--- config.mk ---
export PLATFORM = asap7
export DESIGN_NAME = line_to_word_bridge
export DESIGN_NICKNAME = d
export VERILOG_FILES = /design/src/rtl/line_to_word_bridge.sv
export SDC_FILE = /design/constraint.sdc
export NUM_CORES = 2
export LEC_CHECK = 0
export BUFFER_PORTS_ARGS = -buffer_cell BUFx2_ASAP7_75t_R
export CAP_MARGIN = 20
export CORE_ASPECT_RATIO = 0.8
export CORE_MARGIN = 1
export CORE_UTILIZATION = 45
export CORNER = TC
export CTS_BUF_LIST = BUFx4_ASAP7_75t_R BUFx8_ASAP7_75t_R
export CTS_CLUSTER_DIAMETER = 40
export DETAILED_ROUTE_END_ITERATION = 8
export PLACE_DENSITY = 0.68
export SLEW_MARGIN = 20
export SYNTH_ARGS = -nofsm -noshare
export SYNTH_HDL_FRONTEND = slang
export SYNTH_SLANG_ARGS = --single-unit
export TNS_END_PERCENT = 30
--- constraint.sdc ---
# times in ps, capacitances in fF
create_clock -name clk -period 540 [get_ports clk]
set_clock_uncertainty 5 [all_clocks]
set_input_delay 27 -clock clk [delete_from_list [all_inputs] [get_ports clk]]
set_output_delay 27 -clock clk [all_outputs]
set_load 2 [all_outputs]
--- src/rtl/line_to_word_bridge.sv ---
`default_nettype none
// +----------------------------------------------------------------------------+
// | Module   : line_to_word_bridge                                             |
// | Purpose  : Converts one cache-line request from the mux slave port into a  |
// |            burst of word requests to a word-wide memory. A line write      |
// |            becomes WORDS_PER_LINE word writes. A line read becomes         |
// |            WORDS_PER_LINE word reads. The returned words are assembled     |
// |            into one line response.                                         |
// | Ports    : clk, reset             - clock, synchronous active-high reset   |
// |            n2m_request_*          - line request in (address/data/rd/wr)   |
// |            m2n_request_available  - bridge idle, may take a request        |
// |            m2n_response_*         - line read response out                 |
// |            mc_avail_o             - requester can take the response        |
// |            mem_req_*              - word request out (valid/ready)         |
// |            mem_rsp_*              - in-order read word return              |
// | Revision : 1.0 - initial release                                           |
// +----------------------------------------------------------------------------+

package line_to_word_bridge_pkg;
  typedef logic [31:0]  address_t;
  typedef logic [511:0] dcache_line_t;
endpackage

module line_to_word_bridge
  import line_to_word_bridge_pkg::*;
#(
  parameter int WORD_WIDTH     = 32,
  parameter int WORDS_PER_LINE = $bits(dcache_line_t) / WORD_WIDTH
) (
  input  logic                  clk,
  input  logic                  reset,
  input  address_t              n2m_request_address,
  input  dcache_line_t          n2m_request_data,
  input  logic                  n2m_request_read,
  input  logic                  n2m_request_write,
  input  logic                  mc_avail_o,
  output logic                  m2n_request_available,
  output logic                  m2n_response_valid,
  output address_t              m2n_response_address,
  output dcache_line_t          m2n_response_data,
  output logic                  mem_req_valid,
  output logic                  mem_req_write,
  output address_t              mem_req_address,
  output logic [WORD_WIDTH-1:0] mem_req_wdata,
  input  logic                  mem_req_ready,
  input  logic                  mem_rsp_valid,
  input  logic [WORD_WIDTH-1:0] mem_rsp_rdata
);

  localparam int c_IDX_W      = $clog2(WORDS_PER_LINE);
  localparam int c_CNT_W      = c_IDX_W + 1;
  localparam int c_LINE_BYTES = WORDS_PER_LINE * WORD_WIDTH / 8;

  localparam logic [c_CNT_W-1:0] c_WORDS     = c_CNT_W'(WORDS_PER_LINE);
  localparam logic [c_CNT_W-1:0] c_LAST      = c_CNT_W'(WORDS_PER_LINE - 1);
  localparam address_t           c_LINE_MASK = address_t'(c_LINE_BYTES - 1);
  localparam address_t           c_WORD_BYTES = address_t'(WORD_WIDTH / 8);

  typedef enum logic [1:0] {
    IDLE  = 2'd0,
    WRITE = 2'd1,
    READ  = 2'd2,
    RESP  = 2'd3
  } state_t;

  state_t              r_state;
  address_t            r_addr;       // captured request address
  dcache_line_t        r_line;       // write line, or read assembly buffer
  logic [c_CNT_W-1:0]  r_issue_cnt;
  logic [c_CNT_W-1:0]  r_recv_cnt;
  address_t            r_rsp_addr;
  dcache_line_t        r_rsp_data;

  logic [c_IDX_W-1:0]  w_issue_idx;
  logic [c_IDX_W-1:0]  w_recv_idx;
  logic                w_issue_fire;
  logic                w_recv_fire;
  address_t            w_line_base;
  dcache_line_t        w_line_next;

  // The counters reach WORDS_PER_LINE only after the last word, when the
  // slot index is no longer used, so the low bits are a safe slot index.
  assign w_issue_idx  = r_issue_cnt[c_IDX_W-1:0];
  assign w_recv_idx   = r_recv_cnt[c_IDX_W-1:0];
  assign w_issue_fire = mem_req_valid & mem_req_ready;
  assign w_recv_fire  = (r_state == READ) & mem_rsp_valid;
  assign w_line_base  = r_addr & ~c_LINE_MASK;

  // Assembly buffer with the word that arrives in this cycle merged in. The
  // line response is taken from this value so the last word lands in the
  // same edge that enters RESP.
  always_comb begin
    w_line_next = r_line;
    if (w_recv_fire) begin
      w_line_next[int'(w_recv_idx) * WORD_WIDTH +: WORD_WIDTH] = mem_rsp_rdata;
    end
  end

  always_ff @(posedge clk) begin
    if (reset) begin
      r_state     <= IDLE;
      r_addr      <= '0;
      r_line      <= '0;
      r_issue_cnt <= '0;
      r_recv_cnt  <= '0;
      r_rsp_addr  <= '0;
      r_rsp_data  <= '0;
    end else begin
      case (r_state)
        IDLE: begin
          // A write wins over a simultaneous read.
          if (n2m_request_write) begin
            r_addr      <= n2m_request_address;
            r_line      <= n2m_request_data;
            r_issue_cnt <= '0;
            r_recv_cnt  <= '0;
            r_state     <= WRITE;
          end else if (n2m_request_read) begin
            r_addr      <= n2m_request_address;
            r_issue_cnt <= '0;
            r_recv_cnt  <= '0;
            r_state     <= READ;
          end
        end

        WRITE: begin
          if (w_issue_fire) begin
            r_issue_cnt <= r_issue_cnt + 1'b1;
            if (r_issue_cnt == c_LAST) begin
              r_state <= IDLE;
            end
          end
        end

        READ: begin
          // Issue and receive run independently; a word may return in the
          // same cycle another is issued.
          if (w_issue_fire) begin
            r_issue_cnt <= r_issue_cnt + 1'b1;
          end
          r_line <= w_line_next;
          if (w_recv_fire) begin
            r_recv_cnt <= r_recv_cnt + 1'b1;
            if (r_recv_cnt == c_LAST) begin
              r_rsp_data <= w_line_next;
              r_rsp_addr <= r_addr;
              r_state    <= RESP;
            end
          end
        end

        RESP: begin
          if (mc_avail_o) begin
            r_state <= IDLE;
          end
        end

        default: r_state <= IDLE;
      endcase
    end
  end

  // Handshake outputs are forced low while reset is held, independent of the
  // state register's value before the first reset edge.
  assign m2n_request_available = ~reset & (r_state == IDLE);
  assign m2n_response_valid    = ~reset & (r_state == RESP) & mc_avail_o;
  assign m2n_response_address  = r_rsp_addr;
  assign m2n_response_data     = r_rsp_data;

  assign mem_req_valid   = ~reset & ((r_state == WRITE) |
                                     ((r_state == READ) & (r_issue_cnt < c_WORDS)));
  assign mem_req_write   = (r_state == WRITE);
  assign mem_req_address = w_line_base + (address_t'(w_issue_idx) * c_WORD_BYTES);
  assign mem_req_wdata   = r_line[int'(w_issue_idx) * WORD_WIDTH +: WORD_WIDTH];

endmodule

`default_nettype wire

==> impl_metrics.json <==
{
  "status": "finished with violations",
  "violations": "setup timing",
  "gp_congestion": 0.686,
  "ant_nets": 0,
  "cp_max_fo": 81,
  "clock_latency_ps": 113,
  "worstSetupStartpointType": "flop",
  "seq_power_share_pct": 41.6,
  "p_int_mw": 4.79,
  "setup_slack_ps": -18.2,
  "drv_cap": 0,
  "synthArstFlopShare_pct": 0,
  "r2r_cells": 6,
  "sw_frac_of_total_pct": 30.5,
  "routed_wl_um": 41500,
  "hold_start": "mem_rsp_rdata[27]",
  "combPwrFrac_pct": 26.8,
  "wl_per_cell_um": 3.82,
  "timing.final.crit_period_ps": 558,
  "port_buffers": 1192,
  "total_power_mw": 6.89,
  "ys_seq_area_share_pct": 35.7,
  "netlist_area_um2": 898,
  "synthAdderAreaFrac_pct": 0,
  "synth.top_cells.by_count": "INVx1, DFFHQNx1, NAND2x1, OA211x2, AO21x1",
  "worstPathArrival_ps": 526,
  "setup_viol": 12,
  "layout.nets": 10992,
  "syn2layout_area_growth_pct": 26.6,
  "dpl.hpwl_um": 29200,
  "h-tree-depth": 4,
  "fmax_mhz": 1790,
  "worst_pin_slew_ps": 301,
  "start_util_pct": 45.3,
  "synth.most_common_cell": "INVx1",
  "finalHoldViolCount": 0,
  "antenna_cells": 0,
  "num-fill-cells": 10077,
  "die_y_um": 42.0,
  "cts_tree": "built",
  "synth_xor_area_share_pct": 0.0536,
  "grt_pass1_wl_um": 54900,
  "ys_types": 36,
  "slew_violations": 0,
  "p_clk_share_pct": 31.6,
  "drc_errors": 0,
  "holdPathEnd": "r_line[155]",
  "p_switching_mw": 2.10,
  "cp-startpoint": "r_issue_cnt[0]",
  "synth_compound_area_share_pct": 24.8,
  "core_area_mm2": 0.00198,
  "grt_use_total_pct": 21.6,
  "cts-root-buf": "BUFx8",
  "rows": 147,
  "die_area_mm2": 0.00218,
  "clkTransAtPathRegs_ps": 16,
  "r2r_end": "m2n_response_data[145]",
  "holdWs_ps": 1.11,
  "ir_worst_vdd_uv": 2540,
  "dr.pass1.iters": 5,
  "powerDensity_mw_per_mm2": 6060,
  "synth_top_area_share_pct": 35.7,
  "dpl_worst_slack_ps": 88.9,
  "die_w_um": 51.9,
  "ys_ff_latch": 1100,
  "synth_area_leaders": "DFFHQNx1, NAND2x1, OA211x2, AO21x1, AND3x1",
  "drive_gt1_share_pct": 44.2,
  "ys.flop_type": "DFFHQNx1",
  "vias_per_cell": 8.44,
  "ys_warn_count": 1,
  "crit_path_end_kind": "output port",
  "r2r_start": "r_recv_cnt[0]",
  "min_period_over_period_pct": 103,
  "min_delay_path_depth": 4,
  "syn_area_per_cell_um2": 0.116,
  "worstPathRequired_ps": 508,
  "ioPinCount": 1195,
  "postSynthCellCount": 7720,
  "rrSetupSlack_ps": 42,
  "cts_num_sinks": 1100,
  "grt_pass1_vias": 76835,
  "fin_util_pct": 57.4,
  "grt_max_degree": 144,
  "numCtsBuffers": 136,
  "min_path_type": "input port to flop",
  "routed-via-count": 91817,
  "drtIter0Drc": 3004,
  "p_leak_nw": 1110,
  "synth_area_leader_cell": "DFFHQNx1",
  "synth_comb_area_leader": "simple AND/OR/NAND/NOR gates",
  "slew_headroom_pct": 6.08,
  "clock_tree.buffer_depth": 3,
  "yosys.area_share.simple_pct": 26.8,
  "grt.overflow.total": 0,
  "path_class": "flop to output port"
}
==> power by group through the flow <==
stage                     combinational (mW)  clock (mW)  sequential [mW]
after detailed placement                1.44           0             2.93
after CTS                               1.76        2.14             2.86
after floorplan                         1.11           0             2.89
final                                   1.85        2.17             2.87
after global routing                    1.88        2.23             2.87
after global placement                  1.43           0             2.93
==> worst max-delay path by stage <==
| stage | end |
|---|---|
| floorplan | r_line[230] |
| global placement | m2n_response_data[140] |
| detailed placement | m2n_response_data[140] |
| CTS | mem_req_wdata[29] |
| global route | mem_req_wdata[15] |
| finish | mem_req_wdata[8] |
==> layout by cell type, fill, tap and decap left out, drive strengths merged <==
cell type	instances
AND2	27
AND3	584
AND4	223
AND5	4
AO21	674
AO221	204
AO32	31
AOI21	59
AOI211	65
AOI221	7
BUF	3540
CKINVDC	1
DFFHQN	1100
INV	1159
NAND2	1100
NAND3	1
NOR2	264
OA21	97
OA211	791
OAI21	68
OAI22	1
OR2	138
OR3	362
OR4	1
OR5	2
TIELO	2
XNOR2	2
XOR2	1
==> flip-flops by register name, indices dropped and copies added, names as in the netlist <==
signal	cells
m2n_response_address	32
m2n_response_data	512
r_addr	32
r_issue_cnt	5
r_line	512
r_recv_cnt	5
r_state	2
==> metrics by stage <==
step | area [um^2] | cells | TNS [ps]
floorplan | 898 | 7721 | 0
finish | 1140 | 10876 | -138
CTS | 1120 | 10723 | 0
global route | 1140 | 10876 | -0.0863
detailed placement | 956 | 8694 | 0
global placement | 954 | 8685 | 0
==> what timing repair did <==
| action | CTS | global route |
|---|---|---|
| setup endpoints to repair | 21 | 20 |
| pin swaps | 0 | 7 |
| hold buffers | 1788 | 141 |
| gates resized for setup | 0 | 1 |
| hold endpoints to repair | 597 | 82 |
| cloned | 0 | 0 |
| setup buffers | 4 | 2 |
==> layout make-up <==
type                       count  area, um^2  area share [%]
clock buffer                 211        33.9            2.98
tap                          368        10.7           0.944
inverter                    1134        49.8            4.38
clock inverter                26        2.25           0.198
tie                            2      0.0875         0.00770
timing repair buffer        3329         255            22.5
multi-input combinational   4706         463            40.8
sequential                  1100         321            28.2
==> worst max-delay path, cell delays in order, from the launching register on <==
cell,delay [ps]
DFFHQNx3,74
BUFx6f,31
OA211x2,107
OR3x1,41
AND3x1,21
AO21x1,22
BUFx2,27
==> per-layer routing <==
metal	global-route usage [%]	wire (um)	vias to the layer above
M5	7.33	2330	83
M6	0.239	93	14
M4	14.9	8720	1555
M2	45.7	12600	47785
M3	38.7	17700	10910
M7	0.414	105	-
M1	-	-	31470
==> cells by family (layout without fill, tap and decap cells) <==
kind of cell	after synthesis	in the layout
other	1	2
AO/OA/AOI/OAI	1997	1997
buffers and inverters	1913	4700
flip-flops	1100	1100
AND/OR/NAND/NOR	2706	2706
XOR/XNOR	3	3
Power figures use the tool's default switching activity.
